File: src/rtl/map_table_request_sequencer_if.sv
// Bundle of request, grant and map-table strobe signals around the map table request sequencer.
// slave is the sequencer's view; master is the view of dispatch/ROB/branch unit and map table.
interface map_table_request_sequencer_if #(
  parameter int CHECKPOINT_COLUMNS = 4,
  parameter int ARCH_W             = 5,
  parameter int PHYS_W             = 7,
  parameter int ROB_W              = 6
);
  localparam int COL_W = $clog2(CHECKPOINT_COLUMNS);

  logic              rob_revert_req;
  logic [ARCH_W-1:0] rob_revert_arch_tag;
  logic [PHYS_W-1:0] rob_revert_safe_phys_tag;
  logic [PHYS_W-1:0] rob_revert_spec_phys_tag;
  logic              rob_revert_ready;

  logic              br_restore_req;
  logic              br_restore_speculate_failed;
  logic [ROB_W-1:0]  br_restore_ROB_index;
  logic [COL_W-1:0]  br_restore_safe_column;
  logic              br_restore_ready;

  logic              dispatch_save_req;
  logic [ROB_W-1:0]  dispatch_save_ROB_index;
  logic              dispatch_save_ready;
  logic [COL_W-1:0]  dispatch_save_safe_column;

  logic              dispatch_rename_req;
  logic [ARCH_W-1:0] dispatch_rename_arch_tag;
  logic [PHYS_W-1:0] dispatch_rename_phys_tag;
  logic              dispatch_rename_ready;

  logic              mt_revert_valid;
  logic [ARCH_W-1:0] mt_revert_arch_tag;
  logic [PHYS_W-1:0] mt_revert_safe_phys_tag;
  logic [PHYS_W-1:0] mt_revert_spec_phys_tag;
  logic              mt_restore_checkpoint_valid;
  logic              mt_restore_checkpoint_speculate_failed;
  logic [ROB_W-1:0]  mt_restore_checkpoint_ROB_index;
  logic [COL_W-1:0]  mt_restore_checkpoint_safe_column;
  logic              mt_restore_checkpoint_success;
  logic              mt_save_checkpoint_valid;
  logic [ROB_W-1:0]  mt_save_checkpoint_ROB_index;
  logic [COL_W-1:0]  mt_save_checkpoint_safe_column;
  logic              mt_rename_valid;
  logic [ARCH_W-1:0] mt_rename_arch_tag;
  logic [PHYS_W-1:0] mt_rename_phys_tag;

  logic [COL_W-1:0]  live_checkpoints;
  logic              restore_drop;
  logic              dispatch_stall;

  modport slave (
    input  rob_revert_req, rob_revert_arch_tag, rob_revert_safe_phys_tag, rob_revert_spec_phys_tag,
    input  br_restore_req, br_restore_speculate_failed, br_restore_ROB_index, br_restore_safe_column,
    input  dispatch_save_req, dispatch_save_ROB_index,
    input  dispatch_rename_req, dispatch_rename_arch_tag, dispatch_rename_phys_tag,
    input  mt_restore_checkpoint_success, mt_save_checkpoint_safe_column,
    output rob_revert_ready, br_restore_ready, dispatch_save_ready, dispatch_save_safe_column,
    output dispatch_rename_ready,
    output mt_revert_valid, mt_revert_arch_tag, mt_revert_safe_phys_tag, mt_revert_spec_phys_tag,
    output mt_restore_checkpoint_valid, mt_restore_checkpoint_speculate_failed,
    output mt_restore_checkpoint_ROB_index, mt_restore_checkpoint_safe_column,
    output mt_save_checkpoint_valid, mt_save_checkpoint_ROB_index,
    output mt_rename_valid, mt_rename_arch_tag, mt_rename_phys_tag,
    output live_checkpoints, restore_drop, dispatch_stall
  );

  modport master (
    output rob_revert_req, rob_revert_arch_tag, rob_revert_safe_phys_tag, rob_revert_spec_phys_tag,
    output br_restore_req, br_restore_speculate_failed, br_restore_ROB_index, br_restore_safe_column,
    output dispatch_save_req, dispatch_save_ROB_index,
    output dispatch_rename_req, dispatch_rename_arch_tag, dispatch_rename_phys_tag,
    output mt_restore_checkpoint_success, mt_save_checkpoint_safe_column,
    input  rob_revert_ready, br_restore_ready, dispatch_save_ready, dispatch_save_safe_column,
    input  dispatch_rename_ready,
    input  mt_revert_valid, mt_revert_arch_tag, mt_revert_safe_phys_tag, mt_revert_spec_phys_tag,
    input  mt_restore_checkpoint_valid, mt_restore_checkpoint_speculate_failed,
    input  mt_restore_checkpoint_ROB_index, mt_restore_checkpoint_safe_column,
    input  mt_save_checkpoint_valid, mt_save_checkpoint_ROB_index,
    input  mt_rename_valid, mt_rename_arch_tag, mt_rename_phys_tag,
    input  live_checkpoints, restore_drop, dispatch_stall
  );
endinterface

File: src/rtl/map_table_request_sequencer.sv
// Fixed-priority single-issue sequencer for the register map table: revert > restore > save > rename,
// with a restore FIFO, bounded restore retries, live checkpoint tracking and a post-flush dispatch bubble.
module map_table_request_sequencer #(
  parameter int CHECKPOINT_COLUMNS  = 4,
  parameter int RESTORE_QUEUE_DEPTH = 4,
  parameter int MAX_RESTORE_RETRIES = 3,
  parameter int ROB_W               = 6
) (
  input logic CLK,
  input logic RST,
  map_table_request_sequencer_if.slave bus
);
  localparam int COL_W = $clog2(CHECKPOINT_COLUMNS);
  localparam int PTR_W = $clog2(RESTORE_QUEUE_DEPTH);
  localparam int CNT_W = $clog2(RESTORE_QUEUE_DEPTH + 1);
  localparam int RTY_W = $clog2(MAX_RESTORE_RETRIES + 1);
  localparam logic [COL_W-1:0] LIVE_MAX  = COL_W'(CHECKPOINT_COLUMNS - 1);
  localparam logic [CNT_W-1:0] FIFO_FULL = CNT_W'(RESTORE_QUEUE_DEPTH);
  localparam logic [RTY_W-1:0] LAST_TRY  = RTY_W'(MAX_RESTORE_RETRIES - 1);

  typedef struct packed {
    logic             failed;
    logic [ROB_W-1:0] rob;
    logic [COL_W-1:0] col;
  } rq_entry_t;

  typedef enum logic [2:0] {GNT_NONE, GNT_REVERT, GNT_RESTORE, GNT_SAVE, GNT_RENAME} grant_e;

  rq_entry_t        fifo_q [RESTORE_QUEUE_DEPTH];
  logic [PTR_W-1:0] head_q, head_d, tail_q, tail_d;
  logic [CNT_W-1:0] count_q, count_d;
  logic [RTY_W-1:0] retry_q, retry_d;
  logic [COL_W-1:0] live_q, live_d;
  logic             stall_q, stall_d;

  grant_e    grant;
  rq_entry_t head_e;
  logic      not_full, enq, issued, succ, flush, drop, pop;

  always_comb begin
    head_e   = fifo_q[head_q];
    not_full = (count_q != FIFO_FULL);
    grant    = GNT_NONE;
    if (bus.rob_revert_req)
      grant = GNT_REVERT;
    else if (count_q != '0)
      grant = GNT_RESTORE;
    else if (bus.dispatch_save_req && (live_q < LIVE_MAX) && !stall_q)
      grant = GNT_SAVE;
    else if (bus.dispatch_rename_req && !stall_q)
      grant = GNT_RENAME;

    enq    = bus.br_restore_req && not_full;
    issued = (grant == GNT_RESTORE);
    succ   = bus.mt_restore_checkpoint_success;
    flush  = issued && succ && head_e.failed;
    drop   = issued && !succ && (retry_q == LAST_TRY);
    pop    = issued && ((succ && !head_e.failed) || drop);
  end

  always_comb begin
    head_d  = head_q + PTR_W'(pop);
    tail_d  = tail_q + PTR_W'(enq);
    count_d = count_q + CNT_W'(enq) - CNT_W'(pop);
    retry_d = retry_q;
    live_d  = live_q;
    stall_d = (grant == GNT_REVERT) || flush;

    // A speculation flush also discards whatever is being enqueued this cycle.
    if (flush) begin
      head_d  = '0;
      tail_d  = '0;
      count_d = '0;
    end

    if (flush || pop)
      retry_d = '0;
    else if (issued)
      retry_d = retry_q + RTY_W'(1);

    if ((grant == GNT_REVERT) || flush)
      live_d = '0;
    else if (grant == GNT_SAVE)
      live_d = live_q + COL_W'(1);
    else if (pop && !drop && (live_q != '0))
      live_d = live_q - COL_W'(1);
  end

  always_ff @(posedge CLK or posedge RST) begin
    if (RST) begin
      head_q  <= '0;
      tail_q  <= '0;
      count_q <= '0;
      retry_q <= '0;
      live_q  <= '0;
      stall_q <= 1'b0;
    end else begin
      head_q  <= head_d;
      tail_q  <= tail_d;
      count_q <= count_d;
      retry_q <= retry_d;
      live_q  <= live_d;
      stall_q <= stall_d;
    end
  end

  always_ff @(posedge CLK) begin
    if (enq)
      fifo_q[tail_q] <= '{failed: bus.br_restore_speculate_failed,
                          rob:    bus.br_restore_ROB_index,
                          col:    bus.br_restore_safe_column};
  end

  always_comb begin
    bus.rob_revert_ready          = (grant == GNT_REVERT);
    bus.br_restore_ready          = not_full;
    bus.dispatch_save_ready       = (grant == GNT_SAVE);
    bus.dispatch_rename_ready     = (grant == GNT_RENAME);
    bus.dispatch_save_safe_column = bus.mt_save_checkpoint_safe_column;
    bus.live_checkpoints          = live_q;
    bus.dispatch_stall            = stall_q;
    bus.restore_drop              = drop;

    bus.mt_revert_valid                        = 1'b0;
    bus.mt_revert_arch_tag                     = '0;
    bus.mt_revert_safe_phys_tag                = '0;
    bus.mt_revert_spec_phys_tag                = '0;
    bus.mt_restore_checkpoint_valid            = 1'b0;
    bus.mt_restore_checkpoint_speculate_failed = 1'b0;
    bus.mt_restore_checkpoint_ROB_index        = '0;
    bus.mt_restore_checkpoint_safe_column      = '0;
    bus.mt_save_checkpoint_valid               = 1'b0;
    bus.mt_save_checkpoint_ROB_index           = '0;
    bus.mt_rename_valid                        = 1'b0;
    bus.mt_rename_arch_tag                     = '0;
    bus.mt_rename_phys_tag                     = '0;

    unique case (grant)
      GNT_REVERT: begin
        bus.mt_revert_valid         = 1'b1;
        bus.mt_revert_arch_tag      = bus.rob_revert_arch_tag;
        bus.mt_revert_safe_phys_tag = bus.rob_revert_safe_phys_tag;
        bus.mt_revert_spec_phys_tag = bus.rob_revert_spec_phys_tag;
      end
      GNT_RESTORE: begin
        bus.mt_restore_checkpoint_valid            = 1'b1;
        bus.mt_restore_checkpoint_speculate_failed = head_e.failed;
        bus.mt_restore_checkpoint_ROB_index        = head_e.rob;
        bus.mt_restore_checkpoint_safe_column      = head_e.col;
      end
      GNT_SAVE: begin
        bus.mt_save_checkpoint_valid     = 1'b1;
        bus.mt_save_checkpoint_ROB_index = bus.dispatch_save_ROB_index;
      end
      GNT_RENAME: begin
        bus.mt_rename_valid    = 1'b1;
        bus.mt_rename_arch_tag = bus.dispatch_rename_arch_tag;
        bus.mt_rename_phys_tag = bus.dispatch_rename_phys_tag;
      end
      default: ;
    endcase
  end
endmodule

File: src/flat_wrapper.sv
// flat-port wrapper written by rule: the top's interface ports become plain ports
module map_table_request_sequencer_flat 
#(
  parameter int CHECKPOINT_COLUMNS  = 4,
  parameter int RESTORE_QUEUE_DEPTH = 4,
  parameter int MAX_RESTORE_RETRIES = 3,
  parameter int ROB_W               = 6
)
  (CLK, RST, bus_rob_revert_req, bus_rob_revert_arch_tag, bus_rob_revert_safe_phys_tag, bus_rob_revert_spec_phys_tag, bus_br_restore_req, bus_br_restore_speculate_failed, bus_br_restore_ROB_index, bus_br_restore_safe_column, bus_dispatch_save_req, bus_dispatch_save_ROB_index, bus_dispatch_rename_req, bus_dispatch_rename_arch_tag, bus_dispatch_rename_phys_tag, bus_mt_restore_checkpoint_success, bus_mt_save_checkpoint_safe_column, bus_rob_revert_ready, bus_br_restore_ready, bus_dispatch_save_ready, bus_dispatch_save_safe_column, bus_dispatch_rename_ready, bus_mt_revert_valid, bus_mt_revert_arch_tag, bus_mt_revert_safe_phys_tag, bus_mt_revert_spec_phys_tag, bus_mt_restore_checkpoint_valid, bus_mt_restore_checkpoint_speculate_failed, bus_mt_restore_checkpoint_ROB_index, bus_mt_restore_checkpoint_safe_column, bus_mt_save_checkpoint_valid, bus_mt_save_checkpoint_ROB_index, bus_mt_rename_valid, bus_mt_rename_arch_tag, bus_mt_rename_phys_tag, bus_live_checkpoints, bus_restore_drop, bus_dispatch_stall);
  map_table_request_sequencer_if #(.CHECKPOINT_COLUMNS(CHECKPOINT_COLUMNS), .ROB_W(ROB_W)) bus_i ();
  input logic CLK;
  input logic RST;
  input wire logic [$bits(bus_i.rob_revert_req)-1:0] bus_rob_revert_req;
  input wire logic [$bits(bus_i.rob_revert_arch_tag)-1:0] bus_rob_revert_arch_tag;
  input wire logic [$bits(bus_i.rob_revert_safe_phys_tag)-1:0] bus_rob_revert_safe_phys_tag;
  input wire logic [$bits(bus_i.rob_revert_spec_phys_tag)-1:0] bus_rob_revert_spec_phys_tag;
  input wire logic [$bits(bus_i.br_restore_req)-1:0] bus_br_restore_req;
  input wire logic [$bits(bus_i.br_restore_speculate_failed)-1:0] bus_br_restore_speculate_failed;
  input wire logic [$bits(bus_i.br_restore_ROB_index)-1:0] bus_br_restore_ROB_index;
  input wire logic [$bits(bus_i.br_restore_safe_column)-1:0] bus_br_restore_safe_column;
  input wire logic [$bits(bus_i.dispatch_save_req)-1:0] bus_dispatch_save_req;
  input wire logic [$bits(bus_i.dispatch_save_ROB_index)-1:0] bus_dispatch_save_ROB_index;
  input wire logic [$bits(bus_i.dispatch_rename_req)-1:0] bus_dispatch_rename_req;
  input wire logic [$bits(bus_i.dispatch_rename_arch_tag)-1:0] bus_dispatch_rename_arch_tag;
  input wire logic [$bits(bus_i.dispatch_rename_phys_tag)-1:0] bus_dispatch_rename_phys_tag;
  input wire logic [$bits(bus_i.mt_restore_checkpoint_success)-1:0] bus_mt_restore_checkpoint_success;
  input wire logic [$bits(bus_i.mt_save_checkpoint_safe_column)-1:0] bus_mt_save_checkpoint_safe_column;
  output wire logic [$bits(bus_i.rob_revert_ready)-1:0] bus_rob_revert_ready;
  output wire logic [$bits(bus_i.br_restore_ready)-1:0] bus_br_restore_ready;
  output wire logic [$bits(bus_i.dispatch_save_ready)-1:0] bus_dispatch_save_ready;
  output wire logic [$bits(bus_i.dispatch_save_safe_column)-1:0] bus_dispatch_save_safe_column;
  output wire logic [$bits(bus_i.dispatch_rename_ready)-1:0] bus_dispatch_rename_ready;
  output wire logic [$bits(bus_i.mt_revert_valid)-1:0] bus_mt_revert_valid;
  output wire logic [$bits(bus_i.mt_revert_arch_tag)-1:0] bus_mt_revert_arch_tag;
  output wire logic [$bits(bus_i.mt_revert_safe_phys_tag)-1:0] bus_mt_revert_safe_phys_tag;
  output wire logic [$bits(bus_i.mt_revert_spec_phys_tag)-1:0] bus_mt_revert_spec_phys_tag;
  output wire logic [$bits(bus_i.mt_restore_checkpoint_valid)-1:0] bus_mt_restore_checkpoint_valid;
  output wire logic [$bits(bus_i.mt_restore_checkpoint_speculate_failed)-1:0] bus_mt_restore_checkpoint_speculate_failed;
  output wire logic [$bits(bus_i.mt_restore_checkpoint_ROB_index)-1:0] bus_mt_restore_checkpoint_ROB_index;
  output wire logic [$bits(bus_i.mt_restore_checkpoint_safe_column)-1:0] bus_mt_restore_checkpoint_safe_column;
  output wire logic [$bits(bus_i.mt_save_checkpoint_valid)-1:0] bus_mt_save_checkpoint_valid;
  output wire logic [$bits(bus_i.mt_save_checkpoint_ROB_index)-1:0] bus_mt_save_checkpoint_ROB_index;
  output wire logic [$bits(bus_i.mt_rename_valid)-1:0] bus_mt_rename_valid;
  output wire logic [$bits(bus_i.mt_rename_arch_tag)-1:0] bus_mt_rename_arch_tag;
  output wire logic [$bits(bus_i.mt_rename_phys_tag)-1:0] bus_mt_rename_phys_tag;
  output wire logic [$bits(bus_i.live_checkpoints)-1:0] bus_live_checkpoints;
  output wire logic [$bits(bus_i.restore_drop)-1:0] bus_restore_drop;
  output wire logic [$bits(bus_i.dispatch_stall)-1:0] bus_dispatch_stall;
  assign bus_i.rob_revert_req = bus_rob_revert_req;
  assign bus_i.rob_revert_arch_tag = bus_rob_revert_arch_tag;
  assign bus_i.rob_revert_safe_phys_tag = bus_rob_revert_safe_phys_tag;
  assign bus_i.rob_revert_spec_phys_tag = bus_rob_revert_spec_phys_tag;
  assign bus_i.br_restore_req = bus_br_restore_req;
  assign bus_i.br_restore_speculate_failed = bus_br_restore_speculate_failed;
  assign bus_i.br_restore_ROB_index = bus_br_restore_ROB_index;
  assign bus_i.br_restore_safe_column = bus_br_restore_safe_column;
  assign bus_i.dispatch_save_req = bus_dispatch_save_req;
  assign bus_i.dispatch_save_ROB_index = bus_dispatch_save_ROB_index;
  assign bus_i.dispatch_rename_req = bus_dispatch_rename_req;
  assign bus_i.dispatch_rename_arch_tag = bus_dispatch_rename_arch_tag;
  assign bus_i.dispatch_rename_phys_tag = bus_dispatch_rename_phys_tag;
  assign bus_i.mt_restore_checkpoint_success = bus_mt_restore_checkpoint_success;
  assign bus_i.mt_save_checkpoint_safe_column = bus_mt_save_checkpoint_safe_column;
  assign bus_rob_revert_ready = bus_i.rob_revert_ready;
  assign bus_br_restore_ready = bus_i.br_restore_ready;
  assign bus_dispatch_save_ready = bus_i.dispatch_save_ready;
  assign bus_dispatch_save_safe_column = bus_i.dispatch_save_safe_column;
  assign bus_dispatch_rename_ready = bus_i.dispatch_rename_ready;
  assign bus_mt_revert_valid = bus_i.mt_revert_valid;
  assign bus_mt_revert_arch_tag = bus_i.mt_revert_arch_tag;
  assign bus_mt_revert_safe_phys_tag = bus_i.mt_revert_safe_phys_tag;
  assign bus_mt_revert_spec_phys_tag = bus_i.mt_revert_spec_phys_tag;
  assign bus_mt_restore_checkpoint_valid = bus_i.mt_restore_checkpoint_valid;
  assign bus_mt_restore_checkpoint_speculate_failed = bus_i.mt_restore_checkpoint_speculate_failed;
  assign bus_mt_restore_checkpoint_ROB_index = bus_i.mt_restore_checkpoint_ROB_index;
  assign bus_mt_restore_checkpoint_safe_column = bus_i.mt_restore_checkpoint_safe_column;
  assign bus_mt_save_checkpoint_valid = bus_i.mt_save_checkpoint_valid;
  assign bus_mt_save_checkpoint_ROB_index = bus_i.mt_save_checkpoint_ROB_index;
  assign bus_mt_rename_valid = bus_i.mt_rename_valid;
  assign bus_mt_rename_arch_tag = bus_i.mt_rename_arch_tag;
  assign bus_mt_rename_phys_tag = bus_i.mt_rename_phys_tag;
  assign bus_live_checkpoints = bus_i.live_checkpoints;
  assign bus_restore_drop = bus_i.restore_drop;
  assign bus_dispatch_stall = bus_i.dispatch_stall;
  map_table_request_sequencer #(.CHECKPOINT_COLUMNS(CHECKPOINT_COLUMNS), .RESTORE_QUEUE_DEPTH(RESTORE_QUEUE_DEPTH), .MAX_RESTORE_RETRIES(MAX_RESTORE_RETRIES), .ROB_W(ROB_W)) u_core (.CLK(CLK), .RST(RST), .bus(bus_i));
endmodule
File: config.mk
export PLATFORM = ihp-sg13g2
export DESIGN_NAME = map_table_request_sequencer_flat
export DESIGN_NICKNAME = d
export VERILOG_FILES = /design/src/rtl/map_table_request_sequencer_if.sv /design/src/rtl/map_table_request_sequencer.sv /design/src/flat_wrapper.sv
export SDC_FILE = /design/constraint.sdc
export NUM_CORES = 1
export LEC_CHECK = 0
export BUFFER_PORTS_ARGS = -buffer_cell sg13g2_buf_4
export CORE_ASPECT_RATIO = 1.5
export CORE_MARGIN = 20
export CORE_UTILIZATION = 46
export DETAILED_ROUTE_END_ITERATION = 7
export PLACE_DENSITY = 0.76
export SYNTH_ARGS = -nofsm -noshare
export SYNTH_HDL_FRONTEND = slang
export SYNTH_SLANG_ARGS = --single-unit
export TNS_END_PERCENT = 100
File: constraint.sdc
create_clock -name CLK -period 1.2 [get_ports CLK]
set_input_delay 0.3 -clock CLK [delete_from_list [all_inputs] [get_ports CLK]]
set_output_delay 0.3 -clock CLK [all_outputs]
set_load 0.02 [all_outputs]
; ---- Word level (Yosys, flattened, before mapping)
; Memory sizes are Yosys's and may differ from the RTL's.
; Cells that the tools add are included.
[word_totals]
reg_bits = 12
mem_bits_rw = 36
in_bits = 55
n_memories = 1
[op_classes]
addsub = 7
n_lt_le_gt_ge = 1
eq_ne = 6
muxes = 27
reduce_logical = 23
[memory_table]
columns = name, words, width, read_ports, rd_ports_with_merged_regs, wr, line
row1 = u_core.fifo_q, 4, 9, 1, 0, 1, map_table_request_sequencer.sv:29  ; rq_entry_t fifo_q [RESTORE_QUEUE_DEPTH];
[op_table]
columns = op, n
row1 = 2-to-1 mux 7 bit, 3
row2 = 2-to-1 mux 2 bit, 8
row3 = 2-to-1 mux 3 bit, 5
row4 = logical AND 1 bit, 12
row5 = 2-to-1 mux 6 bit, 2
row6 = 2-to-1 mux 5 bit, 2
row7 = 2-to-1 mux 1 bit, 7
row8 = "equality test 3 x 2 -> 1 bit, second input constant", 2
row9 = nonzero test 3 bit, 2
row10 = adder 2 x 1 -> 2 bit, 2
row11 = "adder 2 x 1 -> 2 bit, second input constant", 2
row12 = zero test 1 bit, 4
row13 = nonzero test 2 bit, 2
row14 = adder 3 x 1 -> 3 bit, 1
row15 = "equality test 3 x 1 -> 1 bit, second input constant", 1
row16 = "equality test 3 bit, second input constant", 1
row17 = logical OR 1 bit, 3
row18 = "inequality test 3 bit, second input constant", 1
row19 = subtractor 3 x 1 -> 3 bit, 1
row20 = "equality test 2 bit, second input constant", 1
row21 = "less-than comparator 2 bit, second input constant", 1
row22 = "subtractor 2 x 1 -> 2 bit, second input constant", 1

; ---- Depth between registers and ports, before layout
; Gate-level depths: netlist (run 1).
[depth]
ltp_word = 16
depth_mapped = 9
ltp_nobuf = 6

; ---- Worst setup path before layout (run 1)
; No wires, ideal clock.
[synth_timing]
kind = input-to-output
startpoint = input port bus_rob_revert_req
endpoint = output port bus_mt_rename_arch_tag[1]
t_arrival_ps = 1043
path_slack_ps = -143
path_stages = 5
path_buffers = 2
path_cell_list = buf_1 -> nor2_1 -> and4_1 -> buf_1 -> and2_1
[synth_between]
elab_chain_len = 3
[synth_lines]
columns = item, line
row1 = "start, declared", flat_wrapper.sv:13  ; input wire logic [$bits(bus_i.rob_revert_req)-1:0] bus_rob_revert_req;
row2 = 2-to-1 mux 3 bit, map_table_request_sequencer.sv:44  ; if (bus.rob_revert_req)
row3 = equality test 3 bit, -
row4 = named net bus_dispatch_rename_ready, flat_wrapper.sv:32  ; output wire logic [$bits(bus_i.dispatch_rename_ready)-1:0] bus_dispatch_rename_ready;
row5 = 2-to-1 mux 5 bit, map_table_request_sequencer.sv:138  ; unique case (grant)
row6 = "end, declared", flat_wrapper.sv:44  ; output wire logic [$bits(bus_i.mt_rename_arch_tag)-1:0] bus_mt_rename_arch_tag;
; The timed path passes the listed nets, and every way through them passes these cells.

; ---- Worst setup path in the final report (run 1)
[layout_timing]
startpoint = register u_core.count_q[0]
endpoint = output port bus_mt_rename_phys_tag[6]
[layout_between]
elab_chain_len = 5
[layout_lines]
columns = item, line
row1 = "start, declared", map_table_request_sequencer.sv:31  ; logic [CNT_W-1:0] count_q, count_d;
row2 = "start signal, assigned", map_table_request_sequencer.sv:100  ; count_q <= count_d;
row3 = nonzero test 3 bit, map_table_request_sequencer.sv:46  ; else if (count_q != '0)
row4 = 2-to-1 mux 3 bit, map_table_request_sequencer.sv:46
row5 = 2-to-1 mux 3 bit, map_table_request_sequencer.sv:44
row6 = equality test 3 bit, map_table_request_sequencer.sv:138
row7 = 2-to-1 mux 7 bit, map_table_request_sequencer.sv:138
row8 = "end, declared", flat_wrapper.sv:45  ; output wire logic [$bits(bus_i.mt_rename_phys_tag)-1:0] bus_mt_rename_phys_tag;
; Every way passes these cells.

==> results.ini, run 1 <==
[clock_network]
cts_num_sinks=48
clock_path_buffers=2
clock-root-buffer=buf_4
ctsHoldBuffers=0
cts.clk_slew.worst_paths_ns=0.04
cts_buffers=9
insertion_delay_ns=0.22
cts_tree=built
htree_levels=3

[final_layout]
layout-drive-gt1-share_pct=44.08
fillers=426
num_antenna_cells=0
regArea_um2=2361
area_growth_pct=53.41
fin_util_pct=73.62
finalNetCount=488
multiInputGateArea_um2=2219
final_cells=431

[yosys]
syn_inst=244
ys_types=34
synth_top_area_cell=dfrbpq_1
yosysTopAreaCellShare_pct=48.50
avgSynthCellArea_um2=19.87
yosys_warnings=1
synth_seq_area_share_pct=48.50
ys_top_cells_by_area=dfrbpq_1 49%, mux2_1 14%, and2_1 9.0%
ys.flop_type=dfrbpq_1
synth_seq_cells=48
synth_area_um2=4848

[status]
outcome=complete, but fails checks
violations=setup timing

[timing]
fmax_mhz=731.9
drv_fanout=0
final.setup_skew_ns=0.002170
tightest_slew_ns=0.2051
fin_crit_ns=1.366
hold_ws_ns=0.2747
setup_viol_count_final=33
slew_viol_final=0
rsz0062_at_grt=true
fin_crit_sh_pct=113.9
slew_headroom_pct=91.82
worst_slack_ns=-0.1664
hold_violations=0

[global_route]
busiest_layer=Metal2
grt_pass1_wl_um=17370
track_usage_pct=7.632
grt_overflow_total=0
grt_max_degree=9
grt_pass1_vias=2384
use_metal2_pct=19.78
use_metal3_pct=11.72
metal4_usage_pct=0
antenna_found_initial=0

[floorplanning]
start_util_pct=47.99
tapCellCount=0
die_area_um2=20520
num_io_pins=115
die_y_um=165.7
die_w_um=123.8
core_area_um2=10100
num_rows=32

[route]
drt_iter0_markers=130
wl_um=11620
routedWlPerCell_um=26.95
num_vias=2296
firstDrtPassIters=4
avgViaCountPerCell=5.327
ant_nets=0
route.detailed.drc=0

[place]
post-place-ws_ns=-0.1123
io_buffers=110
place_hpwl_um=9532
finalWeightedCongestion=0.6118
dp.cells=406

[critical_path]
path_buf_inv=2
path_cells=nor3_2 > and4_2 > buf_2 > and2_1 > buf_8
cpPeakStageDelay_ns=0.24
crit_path_top_delay_cell=and4_2
cp_top_family=simple AND/OR/NAND/NOR gates
required_ns=0.90
path_class=flop to output pin
end_kind=output pin
start_kind=flop
path_max_fanout=4
critPathArrivalTime_ns=1.07

[power_and_ir_drop]
p_per_area_nw_per_um2=926.4
peakVddDrop_v=0.01251
leakage_nw=244.5
p_total_mw=6.890

[hold_path]
hold_class=primary input to flop

[flow_run]
cap_viol_max_count=0

## worst paths after layout
kind	from	endpoint	slack, ns	cells past startpoint
min in group asynchronous	RST	u_core.retry_q[0]	0.39	2
min	bus_br_restore_safe_column[1]	u_core.fifo_q[1][1]	0.27	2
max in group asynchronous	RST	u_core.bus.dispatch_stall	0.59	3
max	u_core.count_q[0]	bus_mt_rename_phys_tag[6]	-0.17	5
max reg2reg	u_core.count_q[0]	u_core.count_q[1]	0.04	8
min reg2reg	u_core.fifo_q[3][0]	u_core.fifo_q[3][0]	0.32	1
## cells by family (layout without fill, tap and decap cells)
kind of cell / count (synthesis) / in the layout / synth area share, %
flops: 48 / 48 / 48.50
simple gates: 93 / 93 / 17.66
other cells: 1 / 36 / 0.1497
xor+xnor: 2 / 2 / 0.5988
compound gates: 19 / 19 / 4.153
mux: 49 / 49 / 21.74
buf+inv: 32 / 184 / 7.186
## cell usage after synthesis (2+ instances only)
cell      count
and2_1       48
dfrbpq_1     48
mux2_1       38
nor2_1       12
buf_1        11
inv_1         9
mux4_1        8
a21oi_1       7
nand2_1       7
nor3_1        6
a21o_1        4
buf_2         4
buf_4         4
o21ai_1       4
mux2_2        3
nand3_1       3
nor4_1        3
or2_1         3
a22oi_1       2
and3_1        2
and4_1        2
buf_16        2
nor3_2        2
xnor2_1       2
## metrics by stage
stage                     TNS [ns]  instance area [um2]
final                       -3.553                 7437
after global routing        -5.798                 7437
after CTS                   -3.773                 7294
after detailed placement    -2.546                 6855
after global placement      -2.284                 6855
after floorplan                  0                 5184
## sequential cells by signal, indices dropped and copies added, names as in the netlist
signal	cells
u_core.retry_q	2
u_core.count_q	3
u_core.head_q	2
u_core.fifo_q	36
u_core.tail_q	2
u_core.bus.dispatch_stall	1
u_core.bus.live_checkpoints	2
## repair_timing
item                       CTS  global route
gates resized for setup     40            17
pin swaps                   22            10
setup endpoints to repair   43            73
setup buffers                6            10
## report_power, final
group | switching (mW) | internal, mW
clock | 0.324 | 0.276
combinational | 1.06 | 1.71
sequential | 0.295 | 3.23
## layer usage
| layer | part of all wire [%] | vias up | wire length (um) |
|---|---|---|---|
| Metal4 | 1.5 | 0 | 175 |
| Metal2 | 56 | 1036 | 6461 |
| Metal1 | - | 1218 | - |
| Metal3 | 43 | 42 | 4978 |
| Metal5 | 0 | - | 0 |
## layout make-up
| cell class | count | share of cell area, % |
|---|---|---|
| Timing Repair Buffer | 165 | 32.35 |
| Clock buffer | 9 | 1.757 |
| Tie cell | 36 | 3.513 |
| Sequential cell | 48 | 31.74 |
| Multi-Input combinational cell | 163 | 29.84 |
| Inverter | 10 | 0.8051 |
## cells in the final DEF (no fill, tap or decap), types with 4 or more instances in the layout
cell type,Yosys,final
a21oi_1,7,7
mux2_1,38,38
mux4_1,8,8
dfrbpq_2,0,5
tiehi,1,36
buf_1,11,30
nor3_1,6,4
nor3_2,2,4
nor2_1,12,10
buf_2,4,13
nand2_1,7,5
buf_8,1,33
and2_1,48,24
and2_2,0,24
inv_1,9,9
o21ai_1,4,4
dfrbpq_1,48,43
buf_4,4,98
Note: power is estimated with default switching activity, not from simulation.
==> run 2: changes to the inputs <==
CELL_PAD_IN_SITES_DETAIL_PLACEMENT = 2   (was default)
CELL_PAD_IN_SITES_GLOBAL_PLACEMENT = 2   (was default)
CORE_UTILIZATION = 30   (was 46)
==> run 2 against run 1 <==
Against the previous run:
- the flow still finishes with violations (setup timing)
- worst hold slack better by 0.042 ns
- utilization down 25 points
- largest power group unchanged
- routed wire length up 15%
- critical endpoint is now bus_mt_rename_arch_tag[0]
- maximum frequency up 2.8%
- combinational power up 4%
- non-clock buffer count down 2
- sequential share of layout area down 0.57 points
==> results.ini, run 2 (synthesis gave the netlist of run 1 again) <==
[global_route]
antenna_found_initial=0
grt_pass1_vias=2483
track_usage_pct=6.326
grt_pass1_wl_um=19220
grt_overflow_total=0
grt_max_degree=9

[status]
violations=setup timing
outcome=complete, but fails checks

[critical_path]
required_ns=0.90
path_cells=nor3_2 > and4_1 > buf_2 > and2_1 > buf_8
end_kind=output pin
cpPeakStageDelay_ns=0.22
critPathArrivalTime_ns=1.03
crit_path_top_delay_cell=and4_1
path_max_fanout=5
start_kind=flop
r2r_cells=7
path_class=flop to output pin

[clock_network]
htree_levels=3
insertion_delay_ns=0.18
cts_tree=built
cts.clk_slew.worst_paths_ns=0.03
cts_buffers=9
cts_num_sinks=48
clock-root-buffer=buf_8
clock_path_buffers=2

[final_layout]
layout-drive-gt1-share_pct=44.99
fillers=966
num_antenna_cells=0
final_cells=429
multiInputGateArea_um2=2250
top_regs=u_core.fifo_q (36), u_core.count_q (3)
finalNetCount=486
final_common_cell=buf_4
top_register=u_core.fifo_q
area_growth_pct=56.10
mostFrequentLayoutCells=88 x buf_4, 44 x dfrbpq_1, 42 x buf_8, 38 x mux2_1, 36 x tiehi
regArea_um2=2359
largest_reg_flops=36

[timing]
fmax_mhz=752.1
setup_viol_count_final=33
fin_crit_ns=1.330
tightest_slew_ns=0.1985
hold_violations=0
worst_slack_ns=-0.1296
slew_viol_final=0
drv_fanout=0
fin_crit_sh_pct=110.8
rsz0062_at_grt=true
final.setup_skew_ns=0.003738
slew_headroom_pct=92.08

[floorplanning]
die_w_um=143.8
core_area_um2=15600
die_y_um=195.7
tapCellCount=0
start_util_pct=31.07
die_area_um2=28140
num_io_pins=115
num_rows=40

[power_and_ir_drop]
p_per_area_nw_per_um2=972.0
leakage_nw=567.8
p_total_mw=7.356
peakVddDrop_v=0.006987

[place]
finalWeightedCongestion=0.4876
io_buffers=110
place_hpwl_um=10630
dp.cells=408

[hold_path]
hold_class=flop to flop
whs_path_depth=1

[flow_run]
cap_viol_max_count=0

[route]
route.detailed.drc=0
firstDrtPassIters=4
routedWlPerCell_um=31.27
num_vias=2264
avgViaCountPerCell=5.277
wl_um=13410
drt_iter0_markers=47
ant_nets=0

-- run 2: changes by cell type in the layout (fill, tap and decap cells not counted), moves of 2 or more --
cell | previous run | this run
buf_4 | 98 | 88
buf_2 | 13 | 15
buf_1 | 30 | 26
buf_8 | 33 | 42
nor4_2 | 0 | 2
nor3_1 | 4 | 2
nor3_2 | 4 | 6
nor4_1 | 3 | 1
-- run 2: worst max-delay path, delay by kind of cell (launching register included) --
family                 cells  cell delay [ns]
AND/OR/NAND/NOR            3             0.46
buffers and inverters      2             0.20
flip-flops                 1             0.18
-- run 2: what timing repair did --
item                                    in CTS  in global routing
gates resized for setup                     37                 27
hold buffers                                 0                  0
pin swaps                                   22                  8
endpoints found under the setup margin      41                 72
setup buffers                               11                  4
-- run 2: area by class of cell --
cell class	instances	share of cell area, %
Sequential cell	48	31.17
Timing Repair Buffer	163	32.05
Clock buffer	9	2.805
Inverter	10	0.7912
Multi-Input combinational cell	163	29.73
Tie cell	36	3.452
-- run 2: path summary, 6_finish.rpt --
check                                          from                        endpoint  slack (ns)
worst max-delay path              u_core.count_q[1]       bus_mt_rename_arch_tag[0]       -0.13
worst min-delay path            u_core.fifo_q[0][3]             u_core.fifo_q[0][3]        0.32
worst max register to register    u_core.count_q[1]             u_core.fifo_q[1][5]           0
worst min register to register  u_core.fifo_q[0][3]             u_core.fifo_q[0][3]        0.32
max in group asynchronous                       RST                u_core.head_q[1]        0.55
min in group asynchronous                       RST  u_core.bus.live_checkpoints[0]        0.43
-- run 2: routing by layer --
| layer | vias to the layer above | wire length (um) | track usage, % |
|---|---|---|---|
| Metal3 | 11 | 5672 | 9.283 |
| Metal1 | 1213 | - | - |
| Metal4 | 0 | 27 | 0 |
| Metal2 | 1040 | 7714 | 16.70 |
| Metal5 | - | 0 | 0 |
-- run 2: stage by stage --
stage / setup TNS (ns) / setup slack, ns / area [um2] / utilization (%) / hold slack, ns
after floorplan: 0 / 0.004281 / 5184 / - / 0.2833
after global placement: -0.8162 / -0.04744 / 6824 / 43.73 / 0.2955
after detailed placement: -1.636 / -0.07626 / 6824 / 43.73 / 0.3092
after CTS: -3.125 / -0.1413 / 7403 / 47.44 / 0.3176
after global routing: -5.249 / -0.1902 / 7568 / 48.50 / 0.3127
final: -2.691 / -0.1296 / 7568 / 48.50 / 0.3171
-- run 2: power breakdown --
| part | internal (mW) | switching, mW | total, mW |
|---|---|---|---|
| registers | 3.24 | 0.308 | 3.54 |
| logic | 1.73 | 1.13 | 2.87 |
| clock network | 0.551 | 0.393 | 0.944 |
| total | 5.52 | 1.84 | 7.36 |
